$ cat src/rtl/seg7_scan_decoder.sv
// ---------------------------------------------------------------------------
// seg7_scan_decoder
//   Loop-back checker for a multiplexed, active-low 7-segment scan bus.
//   It waits for each digit dwell to become stable, decodes the glyph into
//   its slot, and publishes a 0..9999 reading once all four slots are
//   filled. It also flags error-glyph frames, unrecognised patterns and
//   loss of scan activity.
//
//   Optional feature macro: SEG7_SCAN_CONFIRM_EN
//     When defined, a completed frame publishes only if it matches the
//     previous completed frame. The first frame after reset or scan loss
//     only primes the comparison register.
//
// Ports
//   i_clk          system clock
//   i_reset_n      asynchronous active-low reset
//   i_seg[6:0]     cathodes {g,f,e,d,c,b,a}, active-low (0 = lit)
//   i_an[3:0]      anodes, active-low; [0] = ones, [3] = thousands
//   o_value[13:0]  last published reading
//   o_value_valid  one-cycle pulse per published frame
//   o_err_shown    last published frame held the E glyph
//   o_bad_glyph    last published frame held an unrecognised pattern
//   o_scan_lost    no capture for TIMEOUT_CYCLES cycles
// ---------------------------------------------------------------------------
module seg7_scan_decoder #(
    parameter int unsigned STABLE_CYCLES  = 16,
    parameter int unsigned TIMEOUT_CYCLES = 1_000_000
) (
    input  logic        i_clk,
    input  logic        i_reset_n,
    input  logic [6:0]  i_seg,
    input  logic [3:0]  i_an,
    output logic [13:0] o_value,
    output logic        o_value_valid,
    output logic        o_err_shown,
    output logic        o_bad_glyph,
    output logic        o_scan_lost
);

    // Counter widths: the stability counter tops out at STABLE_CYCLES-1,
    // the timeout counter saturates at TIMEOUT_CYCLES-1.
    localparam int unsigned STAB_W = $clog2(STABLE_CYCLES);
    localparam int unsigned TO_W   = $clog2(TIMEOUT_CYCLES);

    localparam logic [STAB_W-1:0] STAB_PRE  = STAB_W'(STABLE_CYCLES - 2);
    localparam logic [STAB_W-1:0] STAB_LAST = STAB_W'(STABLE_CYCLES - 1);
    localparam logic [TO_W-1:0]   TO_PRE    = TO_W'(TIMEOUT_CYCLES - 2);
    localparam logic [TO_W-1:0]   TO_MAX    = TO_W'(TIMEOUT_CYCLES - 1);

    // Slot type codes
    localparam logic [1:0] TYP_DIG = 2'd0;
    localparam logic [1:0] TYP_ERR = 2'd1;
    localparam logic [1:0] TYP_BAD = 2'd2;

    typedef enum logic [1:0] {
        S_IDLE     = 2'd0,
        S_SETTLE   = 2'd1,
        S_CAPTURED = 2'd2
    } state_t;

    state_t                 r_state;
    state_t                 w_state_nxt;
    logic [STAB_W-1:0]      r_stab_cnt;
    logic [STAB_W-1:0]      w_stab_nxt;
    logic                   w_capture;

    logic [3:0]             r_an_q;
    logic [6:0]             r_seg_q;
    logic                   w_same;

    logic [6:0]             w_lit;
    logic [3:0]             w_glyph_dig;
    logic [1:0]             w_glyph_typ;

    logic                   w_an_onehot;
    logic [1:0]             w_slot_idx;
    logic [3:0]             w_slot_bit;
    logic [3:0]             w_mask_cap;
    logic                   w_frame_done;

    logic [3:0][3:0]        r_dig;
    logic [3:0][1:0]        r_typ;
    logic [3:0]             r_mask;
    logic                   r_pub_pend;

    logic [TO_W-1:0]        r_to_cnt;
    logic                   w_to_hit;

    logic                   w_any_err;
    logic                   w_any_bad;
    logic [13:0]            w_value_dec;
    logic                   w_publish;

    logic [13:0]            r_value;
    logic                   r_value_valid;
    logic                   r_err_shown;
    logic                   r_bad_glyph;
    logic                   r_scan_lost;

    // Bus held identical to the previous cycle
    assign w_same = ({i_an, i_seg} == {r_an_q, r_seg_q});

    // Glyph decode on lit segments; anything outside the table is bad
    assign w_lit = ~i_seg;

    always_comb begin
        w_glyph_dig = 4'd0;
        w_glyph_typ = TYP_DIG;
        case (w_lit)
            7'h3F:   w_glyph_dig = 4'd0;
            7'h06:   w_glyph_dig = 4'd1;
            7'h5B:   w_glyph_dig = 4'd2;
            7'h4F:   w_glyph_dig = 4'd3;
            7'h66:   w_glyph_dig = 4'd4;
            7'h6D:   w_glyph_dig = 4'd5;
            7'h7D:   w_glyph_dig = 4'd6;
            7'h07:   w_glyph_dig = 4'd7;
            7'h7F:   w_glyph_dig = 4'd8;
            7'h6F:   w_glyph_dig = 4'd9;
            7'h00:   w_glyph_dig = 4'd0;   // leading blank reads as zero
            7'h79:   w_glyph_typ = TYP_ERR;
            default: w_glyph_typ = TYP_BAD;
        endcase
    end

    // Anode one-hot-low check and slot index
    always_comb begin
        w_an_onehot = 1'b1;
        w_slot_idx  = 2'd0;
        case (i_an)
            4'b1110: w_slot_idx = 2'd0;
            4'b1101: w_slot_idx = 2'd1;
            4'b1011: w_slot_idx = 2'd2;
            4'b0111: w_slot_idx = 2'd3;
            default: w_an_onehot = 1'b0;
        endcase
    end

    // Dwell FSM state register
    always_ff @(posedge i_clk or negedge i_reset_n) begin
        if (!i_reset_n) begin
            r_state    <= S_IDLE;
            r_stab_cnt <= '0;
        end else begin
            r_state    <= w_state_nxt;
            r_stab_cnt <= w_stab_nxt;
        end
    end

    // Dwell FSM next state; capture fires when the counter would reach
    // STABLE_CYCLES-1, i.e. after STABLE_CYCLES identical cycles.
    always_comb begin
        w_state_nxt = r_state;
        w_stab_nxt  = r_stab_cnt;
        w_capture   = 1'b0;
        case (r_state)
            S_IDLE: begin
                w_stab_nxt = '0;
                if (w_an_onehot) begin
                    w_state_nxt = S_SETTLE;
                end
            end
            S_SETTLE: begin
                if (!w_an_onehot) begin
                    w_state_nxt = S_IDLE;
                    w_stab_nxt  = '0;
                end else if (!w_same) begin
                    w_stab_nxt  = '0;
                end else if (r_stab_cnt == STAB_PRE) begin
                    w_capture   = 1'b1;
                    w_state_nxt = S_CAPTURED;
                    w_stab_nxt  = STAB_LAST;
                end else begin
                    w_stab_nxt  = r_stab_cnt + STAB_W'(1);
                end
            end
            S_CAPTURED: begin
                if (!w_an_onehot) begin
                    w_state_nxt = S_IDLE;
                    w_stab_nxt  = '0;
                end else if (!w_same) begin
                    w_state_nxt = S_SETTLE;
                    w_stab_nxt  = '0;
                end
            end
            default: begin
                w_state_nxt = S_IDLE;
                w_stab_nxt  = '0;
            end
        endcase
    end

    // Mask bookkeeping and timeout hit (a capture on the same cycle wins)
    assign w_slot_bit   = 4'b0001 << w_slot_idx;
    assign w_mask_cap   = r_mask | w_slot_bit;
    assign w_frame_done = w_capture && (w_mask_cap == 4'hF);
    assign w_to_hit     = !w_capture && (r_to_cnt == TO_PRE);

    // Frame content summary
    always_comb begin
        w_any_err = 1'b0;
        w_any_bad = 1'b0;
        for (int i = 0; i < 4; i++) begin
            if (r_typ[i] == TYP_ERR) w_any_err = 1'b1;
            if (r_typ[i] == TYP_BAD) w_any_bad = 1'b1;
        end
    end

    assign w_value_dec = 14'(r_dig[3]) * 14'd1000 + 14'(r_dig[2]) * 14'd100
                       + 14'(r_dig[1]) * 14'd10   + 14'(r_dig[0]);

`ifdef SEG7_SCAN_CONFIRM_EN
    logic [3:0][3:0] r_cmp_dig;
    logic [3:0][1:0] r_cmp_typ;
    logic            r_cmp_valid;
    logic            w_match;

    assign w_match   = r_cmp_valid && (r_dig == r_cmp_dig) && (r_typ == r_cmp_typ);
    assign w_publish = r_pub_pend && w_match;

    // Comparison frame: primed by the first frame, replaced on mismatch,
    // forgotten on scan loss.
    always_ff @(posedge i_clk or negedge i_reset_n) begin
        if (!i_reset_n) begin
            r_cmp_dig   <= '0;
            r_cmp_typ   <= '0;
            r_cmp_valid <= 1'b0;
        end else if (w_to_hit) begin
            r_cmp_valid <= 1'b0;
        end else if (r_pub_pend && !w_match) begin
            r_cmp_dig   <= r_dig;
            r_cmp_typ   <= r_typ;
            r_cmp_valid <= 1'b1;
        end
    end
`else
    assign w_publish = r_pub_pend;
`endif

    // Slots, mask, timeout counter and published outputs
    always_ff @(posedge i_clk or negedge i_reset_n) begin
        if (!i_reset_n) begin
            r_an_q        <= 4'hF;
            r_seg_q       <= 7'h7F;
            r_dig         <= '0;
            r_typ         <= '0;
            r_mask        <= '0;
            r_pub_pend    <= 1'b0;
            r_to_cnt      <= '0;
            r_value       <= '0;
            r_value_valid <= 1'b0;
            r_err_shown   <= 1'b0;
            r_bad_glyph   <= 1'b0;
            r_scan_lost   <= 1'b0;
        end else begin
            r_an_q     <= i_an;
            r_seg_q    <= i_seg;
            r_pub_pend <= w_frame_done;

            if (w_capture) begin
                r_dig[w_slot_idx] <= w_glyph_dig;
                r_typ[w_slot_idx] <= w_glyph_typ;
                r_mask            <= w_frame_done ? 4'h0 : w_mask_cap;
            end else if (w_to_hit) begin
                r_mask <= 4'h0;
            end

            if (w_capture) begin
                r_to_cnt <= '0;
            end else if (r_to_cnt != TO_MAX) begin
                r_to_cnt <= r_to_cnt + TO_W'(1);
            end

            if (w_to_hit) begin
                r_scan_lost <= 1'b1;
            end

            r_value_valid <= 1'b0;
            if (w_publish) begin
                r_value_valid <= 1'b1;
                r_scan_lost   <= 1'b0;
                if (w_any_err) begin
                    r_err_shown <= 1'b1;
                    r_bad_glyph <= 1'b0;
                end else if (w_any_bad) begin
                    r_err_shown <= 1'b0;
                    r_bad_glyph <= 1'b1;
                end else begin
                    r_value     <= w_value_dec;
                    r_err_shown <= 1'b0;
                    r_bad_glyph <= 1'b0;
                end
            end
        end
    end

    assign o_value       = r_value;
    assign o_value_valid = r_value_valid;
    assign o_err_shown   = r_err_shown;
    assign o_bad_glyph   = r_bad_glyph;
    assign o_scan_lost   = r_scan_lost;

endmodule

$ cat config.mk
export PLATFORM = ihp-sg13g2
export DESIGN_NAME = seg7_scan_decoder
export DESIGN_NICKNAME = d
export VERILOG_FILES = /design/src/rtl/seg7_scan_decoder.sv
export SDC_FILE = /design/constraint.sdc
export NUM_CORES = 1
export LEC_CHECK = 0
export ABC_AREA = 1
export BUFFER_PORTS_ARGS = -buffer_cell sg13g2_buf_2
export CORE_AREA = 25 25 156 159
export DETAILED_ROUTE_END_ITERATION = 7
export DIE_AREA = 0 0 181 184
export PLACE_DENSITY = 0.74
export SLEW_MARGIN = 20
export SYNTH_ARGS = -nofsm -noshare
export SYNTH_HDL_FRONTEND = slang
export SYNTH_SLANG_ARGS = --single-unit
$ cat constraint.sdc
create_clock -name i_clk -period 2.8 [get_ports i_clk]
set_clock_uncertainty 0.2 [all_clocks]
set_input_delay 0.28 -clock i_clk [delete_from_list [all_inputs] [get_ports i_clk]]
set_output_delay 0.28 -clock i_clk [all_outputs]
set_load 0.03 [all_outputs]
* Word level (Yosys, flattened, before mapping)
Index checks and enable logic that the tools add are counted.
** Operators by class
- Add/sub/neg operators :: 5
- Multipliers :: 3
- Divide/modulo/power cells :: 0
- $lt $le $gt $ge :: 2
- Equal/unequal tests :: 34
- Shift-type cells :: 1
- Multiplexer cells :: 46
- Bitwise operators :: 4
- Reductions and logical operators :: 13
** Operators with widths (number)
- equality test 7 bit, second input constant :: 8
- two-way mux 20 bit :: 2
- two-way mux 4 bit :: 9
- case mux 4 bit (9 select lines) :: 1
- adder 20 x 1 -> 20 bit, second input constant :: 1
- equality test 20 bit, second input constant :: 1
- equality test 4 bit, second input constant :: 5
- inequality test 20 bit, second input constant :: 1
- two-way mux 1 bit :: 19
- bitwise mux 16 bit :: 1
- adder 14 x 11 -> 14 bit :: 1
- adder 14 x 4 -> 14 bit :: 1
- adder 14 x 8 -> 14 bit :: 1
- equality test 7 x 3 -> 1 bit, second input constant :: 2
- two-way mux 2 bit :: 7
- case mux 2 bit (3 select lines) :: 2
- equality test 11 bit :: 1
- multiplier 4 x 7 -> 11 bit, second input constant :: 1
- OR reduction 11 bit :: 1
- equality test 2 x 1 -> 1 bit, second input constant :: 5
- equality test 2 bit, second input constant :: 5
- multiplier 4 x 5 -> 9 bit, second input constant :: 1
- inequality test 3 bit, second input constant :: 3
- bitwise mux 8 bit :: 1
- 23 further kinds :: 28
** Storage, ports and cells
- Register bits :: 84
- Latch bits :: 0
- RAM bits :: 0
- Bits in read-only memories :: 0
- Input port bits :: 13
- Memories :: 0

* Depth between registers and ports, before layout
Gate-level depths: netlist of the first run.
- Word-level depth :: 9
- Mapped depth :: 27

* Least setup slack after synthesis of the first run
OpenSTA, ideal clock, no wires.
- Kind :: reg-to-reg
- Start :: reg r_dig[12] (netlist name)
- End :: reg r_value[12] (netlist: o_value[12])
- Library setup time :: 0.117 ns
- Data arrival time :: 1.637 ns
- Data required time :: 2.483 ns
- Slack :: 0.846 ns
- Stages on the path, launching flop included :: 25
- Clock period less this slack :: 1.954 ns
- Cell sequence :: dfrbpq_1 buf_16 nand2_2 nand3_1 nand2_2 nand2_1 nand3_1 nand3_1 o21ai_1 nand2_2 nand2_2 nand2_2 nand2_2 nand2_2 nand2_2 nand2_2 nand2_2 nand2_2 nand2_2 nand2_2 nand2_2 nand2_2 nand2_2 nand3_1 nand2_1
** On the way
- Word-level cells in the longest chain between the ends :: 4
** Ends and longest elaborated chain
- start: declaration :: line 81 : logic [3:0][3:0] r_dig;
- start signal: indexed assignment :: line 261 : r_dig[w_slot_idx] <= w_glyph_dig;
- multiplier 4 x 7 -> 11 bit :: line 209 : assign w_value_dec = 14'(r_dig[3]) * 14'd1000 + 14'(r_dig[2]) * 14'd100
- adder 14 x 11 -> 14 bit :: line 209
- adder 14 x 8 -> 14 bit :: line 210 : + 14'(r_dig[1]) * 14'd10 + 14'(r_dig[0]);
- adder 14 x 4 -> 14 bit :: line 210
- end signal: assignment :: line 289 : r_value <= w_value_dec;
- end: declaration :: line 94 : logic [13:0] r_value;
Every way passes these cells.
A chain may end at the register's enable or synchronous reset.

* Worst setup path after layout of the first run
- Start :: in i_an[0]
- End :: reg r_mask[2]
** On the way
- Word-level cells in the longest chain between the ends :: 8
- Elaborated cells on any way between the ends :: 20
- Classes of those cells :: eq/ne (6); shift (1); mux (7); bitwise (1); reduce/logical (5)
** Ends and longest elaborated chain
- start: declaration :: line 32 : input logic [3:0] i_an,
- equality test 4 x 3 -> 1 bit / equality test 4 bit (equally long branches) :: line 130 : case (i_an)
- case mux 2 bit (3 select lines) / OR reduction 4 bit (equally long branches)
- << shifter 1 x 2 -> 4 bit / two-way mux 1 bit (equally long branches) :: line 194, 130
- bitwise OR 4 bit / two-way mux 1 bit (equally long branches) :: line 195, 164
- equality test 4 bit / two-way mux 1 bit (equally long branches) :: line 196, 156
- logical AND 1 bit / zero test 1 bit (equally long branches) :: line 196, 197
- two-way mux 4 bit / logical AND 1 bit (equally long branches) :: line 263, 197
- two-way mux 4 bit / nonzero test 2 bit (equally long branches)
- end signal: assignment :: line 263 : r_mask <= w_frame_done ? 4'h0 : w_mask_cap;
- end: declaration :: line 83 : logic [3:0] r_mask;
Parallel ways exist; a longest one is shown, timed or not.

==> reports/results.txt, run 1 <==
Max clock buf depth: 2
maximum fanout count along the critical path: 7
Mapped Cells: 663
Post-DP Area: 9460 µm²
clk sinks: 84
maxcap violations: 0
CTS tree: built
Metal3 routed WL: 5940 µm
vias per inst: 5.97
maximum clock rate: 428 MHz
number of max-fanout violations in the final report: 1
Metal2 Wirelength: 8730 µm
syn_nets: 676
share of the clock period used by the worst path: 83.4%
DRC errors left: 0
Critical Path Max Stage Delay: 350 ps
Net count, final: 744
Die Y: 184 µm
CP Buf/Inv Count: 4
core footprint: 17,300 µm²
dpl hpwl: 11,700 µm
proportion of netlist area held by the largest area contributor: 44.4%
top-count cell post-synth: nand2_1
Metal4 Wirelength: 338 µm
Die X: 181 µm
DRT Wirelength: 15,000 µm
diodes inserted: 0
Root Buffer: buf_4
Leak: 0.499 µW
design area: 10,100 µm²
WS Path Type: in -> reg
register area share after synthesis: 44.4%
Power Total: 2530 µW
peak supply drop: 2590 µV
run status: complete, but fails checks
DP Worst Slack: 483 ps
top cells by area, synth: dfrbpq_1 44%, nand2_1 8.2%, nor2_1 5.6%
grt ovf: 0
synth warn: 1
Least-Margin Pin Slew: 410 ps
Iter 0 DRT Violations: 210
slowest stage cell, crit path: dlygate4sd3_1
cell taking the most area after synthesis: dfrbpq_1
Area Overhead vs Synth: 9.14%
H-Tree Depth: 4
worst min path class: reg -> reg
Top delay family on crit path: simple AND/OR/NAND/NOR gates
WP data required: 2810 ps
clock latency on the worst-skew pair: 340 ps
final hold vios: 0
Mean Syn Cell Area: 14.0 µm²
vias in the first global route: 4,250
share of cells above drive strength 1: 13.8%
post-route antenna net violation count: 0
CP dominant cell by count: o21ai_1
post-layout min period: 2330 ps
number of buffers inserted by port buffering: 30
Die Area: 33,300 µm²
TritonCTS buffer count: 17
final setup violation count: 0
placed cells: 700
post-cts gate resize count: 0
worst path arrival time: 2350 ps
post-synth cell types: 35
Power Density: 250 nW/µm²
Cell Area, Synth: 9270 µm²
global-route wire length before repair: 24,900 µm
setup TNS: 0 ps
#FFs+latches synth: 84
total track usage: 6.22%
pin count of the biggest net entering global routing: 17
worst-path cell chain: dlygate4sd3_1 -> buf_2 -> inv_1 -> nor4_1 -> nor3_1 -> o21ai_1 -> nand2_1 -> inv_1 -> nand3_1 -> nor2_1 -> o21ai_1 -> o21ai_1 -> a21oi_1
initial antenna violation count: 0
drt first pass iters: 4
Crit. End Element: register
n_taps: 0
Worst Setup Start Kind: input pin
fin cells: 741
Starting Density: 53.7%
Avg WL per Cell: 20.3 µm
most instantiated cells after synthesis: 105 x nand2_1, 85 x inv_1, 84 x dfrbpq_1, 72 x nor2_1, 45 x o21ai_1
Vias: 4,427
Pins Over Slew Limit: 0
Max-slew headroom: 83.7%
# rows: 35
Ports: 31
failing checks: fanout limit
PnR worst setup slack: 466 ps
top_reg_cell synth: dfrbpq_1
final-layout fill cell count: 935
RD Place Congestion: 0.472
clock slew at reported path FFs: 30 ps
top routing layer in use: Metal5
RSZ-0062 raised after global routing: false
## path summary, 6_finish.rpt
| check | startpoint | to | slack (ps) | cells past startpoint |
|---|---|---|---|---|
| worst max register to register | r_dig[12] | o_value[13] | 480 | 25 |
| worst max-delay path | i_an[0] | r_mask[2] | 470 | 13 |
| max in group asynchronous | i_reset_n | r_to_cnt[3] | 1340 | 5 |
| worst min register to register | r_pub_pend | o_value_valid | 70 | 0 |
| min in group asynchronous | i_reset_n | r_seg_q[2] | 340 | 2 |
| worst min-delay path | r_pub_pend | o_value_valid | 70 | 0 |
## routing by layer
layer / vias up / global-route usage [%]
Metal5: - / 0
Metal4: 2 / 0.108
Metal3: 84 / 8.75
Metal2: 1993 / 17.0
Metal1: 2348 / -
## state kept, by name, summed over array words and instances (netlist names)
name	count
o_bad_glyph	1
o_err_shown	1
o_scan_lost	1
o_value	14
o_value_valid	1
r_an_q	4
r_dig	16
r_mask	4
r_pub_pend	1
r_seg_q	7
r_stab_cnt	4
r_state	2
r_to_cnt	20
r_typ	8
## final cells by class
type	instances	area [µm²]	share of cell area [%]
clock buffers	17	392	3.87
flip-flops and latches	84	4120	40.7
inverters	92	521	5.15
clock inverters	12	65.3	0.646
multi-input cells	470	4380	43.3
repair buffers	66	642	6.35
## where the power goes
group          switching [µW]  internal (µW)  total (µW)
clock network             329            444         774
registers                10.0           1630        1640
logic                    72.2           45.4         118
total                     412           2120        2530
## through the flow
step / hold slack [ps] / util [%]
after floorplan: 12.9 / -
after global placement: 61.8 / 54.8
after detailed placement: 58.8 / 54.8
after CTS: 69.2 / 58.6
after global routing: 94.8 / 58.6
final: 70.4 / 58.6
## cells in the final DEF, fill, tap and decap left out, drive strengths merged, types with 2 or more instances in the layout
cell type / instances
nand2: 144
inv: 104
dfrbpq: 84
nor2: 74
buf: 71
o21ai: 45
nor3: 41
a21oi: 29
nand3: 27
xnor2: 25
xor2: 19
nor2b: 15
nand4: 14
nand2b: 13
dlygate4sd3: 12
a22oi: 9
nor4: 7
a21o: 2
## timing repair
item                                   CTS  global route
endpoints found under the hold margin   14             0
hold buffers                            12             0
setup buffers                            0             0
## logic make-up (layout without fill, tap and decap cells)
kind of cell | count (synthesis) | after routing | share of synthesized area (%)
compound gates | 86 | 86 | 8.79
xor+xnor | 44 | 44 | 6.89
buf+inv | 109 | 187 | 8.34
flops | 84 | 84 | 44.4
mux | 1 | 1 | 0.196
simple gates | 339 | 339 | 31.4
(Power assumes the default switching activity.)
==> inputs of run 2 (changes only) <==
--- a/config.mk
+++ b/config.mk
@@ -5,11 +5,11 @@
 export SDC_FILE = /design/constraint.sdc
 export NUM_CORES = 1
 export LEC_CHECK = 0
-export ABC_AREA = 1
+export ABC_AREA = 0
 export BUFFER_PORTS_ARGS = -buffer_cell sg13g2_buf_2
-export CORE_AREA = 25 25 156 159
+export CORE_AREA = 25 25 154 157
 export DETAILED_ROUTE_END_ITERATION = 7
-export DIE_AREA = 0 0 181 184
+export DIE_AREA = 0 0 179 182
 export PLACE_DENSITY = 0.74
 export SLEW_MARGIN = 20
 export SYNTH_ARGS = -nofsm -noshare
==> constraint.sdc (replaced) <==
create_clock -name i_clk -period 2.4 [get_ports i_clk]
set_clock_uncertainty 0.2 [all_clocks]
set_input_delay 0.24 -clock i_clk [delete_from_list [all_inputs] [get_ports i_clk]]
set_output_delay 0.24 -clock i_clk [all_outputs]
set_load 0.03 [all_outputs]
==> reports/results.txt, run 2 <==
vias in the first global route: 4,169 (-1.9%)
R2R setup slack: 120 ps (-360 ps)
WS Path Type: reg -> reg
Largest register FFs: 20 (unchanged)
maxcap violations: 0 (unchanged)
fin cells: 674 (-9.0%)
final setup violation count: 0 (unchanged)
Area Overhead vs Synth: 10.9%
post-synth cell types: 30 (-14%)
reg2reg end: o_value[12]
Pins Over Slew Limit: 0 (unchanged)
dpl hpwl: 10,900 µm (-7.0%)
clock latency on the worst-skew pair: 340 ps (about the same)
share of cells above drive strength 1: 9.64% (-4.1 points)
post-layout min period: 2280 ps
final-layout fill cell count: 863 (-7.7%)
Iter 0 DRT Violations: 271 (+29%)
WP data required: 2420 ps (-390 ps)
# rows: 34 (-2.9%)
RD Place Congestion: 0.501 (+6.1%)
total track usage: 6.16% (-0.061 points)
Mean Syn Cell Area: 15.2 µm² (+8.7%)
post-route antenna net violation count: 0 (unchanged)
hold_sp: r_pub_pend
share of the clock period used by the worst path: 95.1%
number of max-fanout violations in the final report: 1 (unchanged)
failing checks: fanout limit
most frequent cells in the layout: 82 x nand2_1, 80 x dfrbpq_1, 72 x o21ai_1, 56 x nor2_1, 44 x buf_1
core footprint: 16,500 µm² (-4.6%)
cell taking the most area after synthesis: dfrbpq_1
syn_nets: 605 (-11%)
setup TNS: 0 ps (unchanged)
Root Buffer: buf_4
Cell Area, Synth: 8990 µm² (-3.0%)
top_reg_cell synth: dfrbpq_1
Crit. End Element: register
initial antenna violation count: 0 (unchanged)
global-route wire length before repair: 24,100 µm (-3.3%)
Post-Route Utilization: 60.5% (+2.0 points)
maximum fanout count along the critical path: 8 (+1)
drt first pass iters: 4 (unchanged)
Max-slew headroom: 85.2% (+1.5 points)
worst path arrival time: 2300 ps (-50 ps)
Leak: 0.460 µW (-7.9%)
Crit. Startpoint: r_dig[11]
Starting Density: 54.6% (+0.95 points)
maximum clock rate: 438 MHz
largest register by flop count: r_to_cnt
most instantiated cells after synthesis: 84 x dfrbpq_1, 83 x nand2_1, 72 x o21ai_1, 57 x nor2_1, 40 x xnor2_1
n_taps: 0 (unchanged)
worst min path class: reg -> reg
PnR worst setup slack: 118 ps (-348 ps)
synth warn: 1 (unchanged)
Avg WL per Cell: 21.3 µm (+5.1%)
grt ovf: 0 (unchanged)
Die Y: 182 µm (-1.1%)
Die Area: 32,600 µm² (-2.2%)
DRC errors left: 0 (unchanged)
clk sinks: 84 (unchanged)
H-Tree Depth: 4 (unchanged)
Worst Setup Start Kind: register
#FFs+latches synth: 84 (unchanged)
top-count cell post-synth: dfrbpq_1
Ports: 31 (unchanged)
clock slew at reported path FFs: 30 ps (about the same)
Power Total: 2870 µW (+13%)
Max clock buf depth: 2 (unchanged)
Net count, final: 677 (-9.0%)
most common cell after layout, fill and taps aside: nand2_1
Vias: 4,180 (-5.6%)
peak supply drop: 5500 µV (+110%)
register area share after synthesis: 45.8% (+1.4 points)
DP Worst Slack: 60.0 ps (-423 ps)
final hold vios: 0 (unchanged)
vias per inst: 6.20 (+3.8%)
pin count of the biggest net entering global routing: 17 (unchanged)
run status: complete, but fails checks
DRT Wirelength: 14,400 µm (-4.4%)
top cells by area, synth: dfrbpq_1 46%, o21ai_1 7.3%, nand2_1 6.7%
placed cells: 622 (-11%)
Die X: 179 µm (-1.1%)
Least-Margin Pin Slew: 372 ps (-38.0 ps)
worst setup path endpoint: o_value[12]
TritonCTS buffer count: 17 (unchanged)
number of buffers inserted by port buffering: 30 (unchanged)
Power Density: 288 nW/µm² (+15%)
FF-to-FF Start: r_dig[11]
CTS tree: built
FF-to-FF path depth: 14 (-44%)
diodes inserted: 0 (unchanged)
Mapped Cells: 592 (-11%)
proportion of netlist area held by the largest area contributor: 45.8% (+1.4 points)
## run 2: cells by family after synthesis
family / after synthesis / synth area share [%]
buffers and inverters: 69 / 5.75
flip-flops: 84 / 45.8
XOR/XNOR: 72 / 11.6
multiplexers: 7 / 1.41
AO/OA/AOI/OAI: 118 / 12.8
AND/OR/NAND/NOR: 242 / 22.6
## run 2: per-layer routing
metal   routed length, µm  share of wire [%]  global-route usage [%]  up-vias
Metal5                  6              0.042                       0        -
Metal4                392                2.7                  0.0684        2
Metal3               5880                 41                    9.32       99
Metal2               8090                 56                    15.9     1874
Metal1                  -                  -                       -     2205
## run 2: where the power goes
group	total, µW	switching [µW]	internal, µW
sequential	1900	3.59	1890
clock	886	368	518
combinational	86.4	52.4	33.9
total	2870	424	2440
## run 2: worst min path at each step
| stage | end | cells past startpoint |
|---|---|---|
| floorplan | o_value_valid | 0 |
| global placement | o_value_valid | 0 |
| detailed placement | o_value_valid | 0 |
| CTS | o_value_valid | 0 |
| global route | o_value_valid | 0 |
| finish | o_value_valid | 0 |
## run 2: final cells by class
cell class,instances,area [µm²],area share (%)
Inverter,29,158,1.58
Multi-Input combinational cell,439,4380,43.9
Sequential cell,84,4120,41.3
Timing Repair Buffer,93,856,8.59
Clock buffer,17,392,3.93
Clock inverter,12,65.3,0.655
## run 2: stage by stage
stage / instance area (µm²) / hold WS (ps)
2_1_floorplan: 8990 / 24.2
3_3_place_gp: 9200 / 51.9
3_5_place_dp: 9200 / 55.3
4_1_cts: 9850 / 64.6
5_1_grt: 9970 / 93.7
6_report: 9970 / 62.7
## run 2: critical path, cell delays in order, from the launching register on
cell	delay, ps
dfrbpq_1	240
buf_2	130
nand2b_1	110
o21ai_1	70
mux2_2	170
a21oi_1	40
nor3_1	140
xor2_1	170
buf_2	120
o21ai_1	70
a221oi_1	210
buf_2	180
or4_1	110
nand4_1	100
mux2_1	130
## run 2: what timing repair did
action,CTS,global route
endpoints found under the setup margin,0,5
endpoints found under the hold margin,16,0
setup buffers,0,11
gates resized for setup,0,14
hold buffers,12,0
==> inputs of run 3 (changes only) <==
--- a/config.mk
+++ b/config.mk
@@ -7,9 +7,9 @@
 export LEC_CHECK = 0
 export ABC_AREA = 0
 export BUFFER_PORTS_ARGS = -buffer_cell sg13g2_buf_2
-export CORE_AREA = 25 25 154 157
+export CORE_AREA = 17 17 146 149
 export DETAILED_ROUTE_END_ITERATION = 7
-export DIE_AREA = 0 0 179 182
+export DIE_AREA = 0 0 163 166
 export PLACE_DENSITY = 0.74
 export SLEW_MARGIN = 20
 export SYNTH_ARGS = -nofsm -noshare
==> reports/results.txt, run 3 (same netlist as run 2, synthesis figures left out) <==
Avg WL per Cell: 21.4 µm (+0.24%)
Metal2 Wirelength: 7820 µm (-3.3%)
Vias: 4,155 (-0.60%)
Power Density: 290 nW/µm² (+0.71%)
Ports: 31 (unchanged)
GR Util Metal3: 11.3% (+2.0 points)
dpl hpwl: 10,800 µm (-1.1%)
R2R setup slack: 170 ps (+50 ps)
pin count of the biggest net entering global routing: 17 (unchanged)
Post-Route Utilization: 59.9% (-0.63 points)
n_taps: 0 (unchanged)
Die X: 163 µm (-8.9%)
Leak: 0.467 µW (+1.6%)
maxcap violations: 0 (unchanged)
Crit. End Element: register
DRT Wirelength: 14,300 µm (-0.65%)
Die Area: 27,100 µm² (-17%)
Max-slew headroom: 87.1% (+1.9 points)
worst min path class: reg -> reg
most frequent cells in the layout: 82 x nand2_1, 77 x dfrbpq_1, 72 x o21ai_1, 56 x nor2_1, 42 x buf_1
Worst Setup Start Kind: register
number of max-fanout violations in the final report: 1 (unchanged)
Reg power frac: 66.1% (about the same)
Area Overhead vs Synth: 10.1%
RSZ-0062 raised after global routing: true
drt first pass iters: 4 (unchanged)
CP dominant cell by count: o21ai_1
sequential cell area: 4130 µm² (+0.13%)
clock slew at reported path FFs: 40 ps (about the same)
area of the multi-input gates: 4370 µm² (-0.21%)
Critical Path Max Stage Delay: 190 ps (-50 ps)
DRC errors left: 0 (unchanged)
worst path arrival time: 2240 ps (-60 ps)
post-route antenna net violation count: 0 (unchanged)
Root Buffer: buf_4
Internal Power: 2440 µW (about the same)
sw frac: 14.8% (+0.058 points)
Net count, final: 671 (-0.89%)
post-layout min period: 2230 ps (-49.4 ps)
final hold vios: 0 (unchanged)
run status: complete, but fails checks
Largest register FFs: 20 (unchanged)
clk sinks: 84 (unchanged)
Metal2 Use GR: 18.6% (+2.7 points)
final setup violation count: 0 (unchanged)
Most Crowded Layer GR: Metal2
WP data required: 2400 ps (-20 ps)
# rows: 34 (unchanged)
initial antenna violation count: 0 (unchanged)
core footprint: 16,500 µm² (+0.37%)
maximum clock rate: 448 MHz (+2.2%)
clock share of power: 30.8% (about the same)
vias in the first global route: 4,041 (-3.1%)
total track usage: 7.30% (+1.1 points)
fin cells: 668 (-0.89%)
failing checks: fanout limit
Metal4 Wirelength: 324 µm (-17%)
peak supply drop: 6730 µV (+22%)
Die Y: 166 µm (-8.8%)
slowest stage cell, crit path: dfrbpq_1
Metal3 routed WL: 6130 µm (+4.2%)
combinational share of power: 3.1% (about the same)
share of cells above drive strength 1: 9.43% (-0.21 points)
WS Path Type: reg -> reg
TritonCTS buffer count: 17 (unchanged)
Iter 0 DRT Violations: 243 (-10%)
final-layout fill cell count: 866 (+0.35%)
NetSw: 426 µW (+0.42%)
CTS tree: built
RD Place Congestion: 0.478 (-4.6%)
global-route wire length before repair: 23,800 µm (-0.98%)
worst-path cell chain: buf_1 -> a21oi_1 -> o21ai_1 -> xor2_1 -> nor3_2 -> o21ai_1 -> a21oi_1 -> a21oi_2 -> a221oi_1 -> buf_2 -> buf_1 -> nor2_1 -> xor2_1 -> o21ai_1
number of buffers inserted by port buffering: 30 (unchanged)
clock latency on the worst-skew pair: 330 ps (about the same)
placed cells: 624 (+0.32%)
diodes inserted: 0 (unchanged)
largest register by flop count: r_to_cnt
vias per inst: 6.22 (+0.29%)
Least-Margin Pin Slew: 323 ps (-48.8 ps)
share of the clock period used by the worst path: 93.0% (-2.1 points)
maximum fanout count along the critical path: 8 (unchanged)
Metal4 global-route usage: 0% (-0.068 points)
Pins Over Slew Limit: 0 (unchanged)
Max clock buf depth: 2 (unchanged)
Starting Density: 54.4% (-0.20 points)
grt ovf: 0 (unchanged)
most common cell after layout, fill and taps aside: nand2_1
setup TNS: 0 ps (unchanged)
H-Tree Depth: 4 (unchanged)
run 3: cell types whose count changed in the layout (fill, tap and decap cells not counted), moves of 2 or more:
| cell | previous run | this run |
|---|---|---|
| dfrbpq_1 | 80 | 77 |
| buf_2 | 36 | 34 |
| dfrbpq_2 | 4 | 7 |
| buf_1 | 44 | 42 |
run 3: timing repair:
action                     CTS  global route
setup buffers                0             4
setup endpoints to repair    0             6
hold endpoints to repair    11             0
hold buffers                11             0
gates resized for setup      0            11
run 3: cell type report:
class / instances / share of cell area (%)
Timing Repair Buffer: 87 / 8.01
Inverter: 29 / 1.59
Multi-Input combinational cell: 439 / 44.1
Clock buffer: 17 / 3.96
Clock inverter: 12 / 0.659
Sequential cell: 84 / 41.7
run 3: worst max-delay path: cells and delay by family (launching register included):
kind / cells / cell delay (ps)
compound gates: 7 / 820
xor+xnor: 2 / 260
buf+inv: 3 / 400
flops: 1 / 190
simple gates: 2 / 240
run 3: power groups by stage:
stage / clock, µW / combinational [µW] / sequential, µW
after floorplan: 0 / 38.2 / 1920
after global placement: 0 / 72.7 / 1910
after detailed placement: 0 / 77.3 / 1920
after CTS: 907 / 88.2 / 1890
after global routing: 960 / 99.5 / 1890
final: 885 / 89.0 / 1900
run 3: final timing paths:
kind                       startpoint            end  cells past startpoint
setup / recovery             r_dig[7]    o_value[11]                     14
hold / removal             r_pub_pend  o_value_valid                      0
setup reg to reg             r_dig[7]    o_value[11]                     14
hold reg to reg            r_pub_pend  o_value_valid                      0
max in group asynchronous   i_reset_n      r_dig[10]                      4
min in group asynchronous   i_reset_n      r_an_q[0]                      2
run 3: metrics by stage:
| step | worst slack, ps | hold slack [ps] | instance area (µm²) | total power (µW) |
|---|---|---|---|---|
| floorplan | 337 | 24.2 | 8990 | 1950 |
| global placement | 185 | 49.7 | 9210 | 1990 |
| detailed placement | 126 | 47.5 | 9210 | 1990 |
| CTS | 101 | 55.9 | 9850 | 2890 |
| global route | -6.84 | 50.8 | 9900 | 2950 |
| finish | 167 | 56.9 | 9900 | 2870 |
run 3: per-layer routing:
metal / part of all wire, % / up-vias
Metal5: 0 / -
Metal4: 2.3 / 0
Metal3: 43 / 85
Metal2: 55 / 1878
Metal1: - / 2192
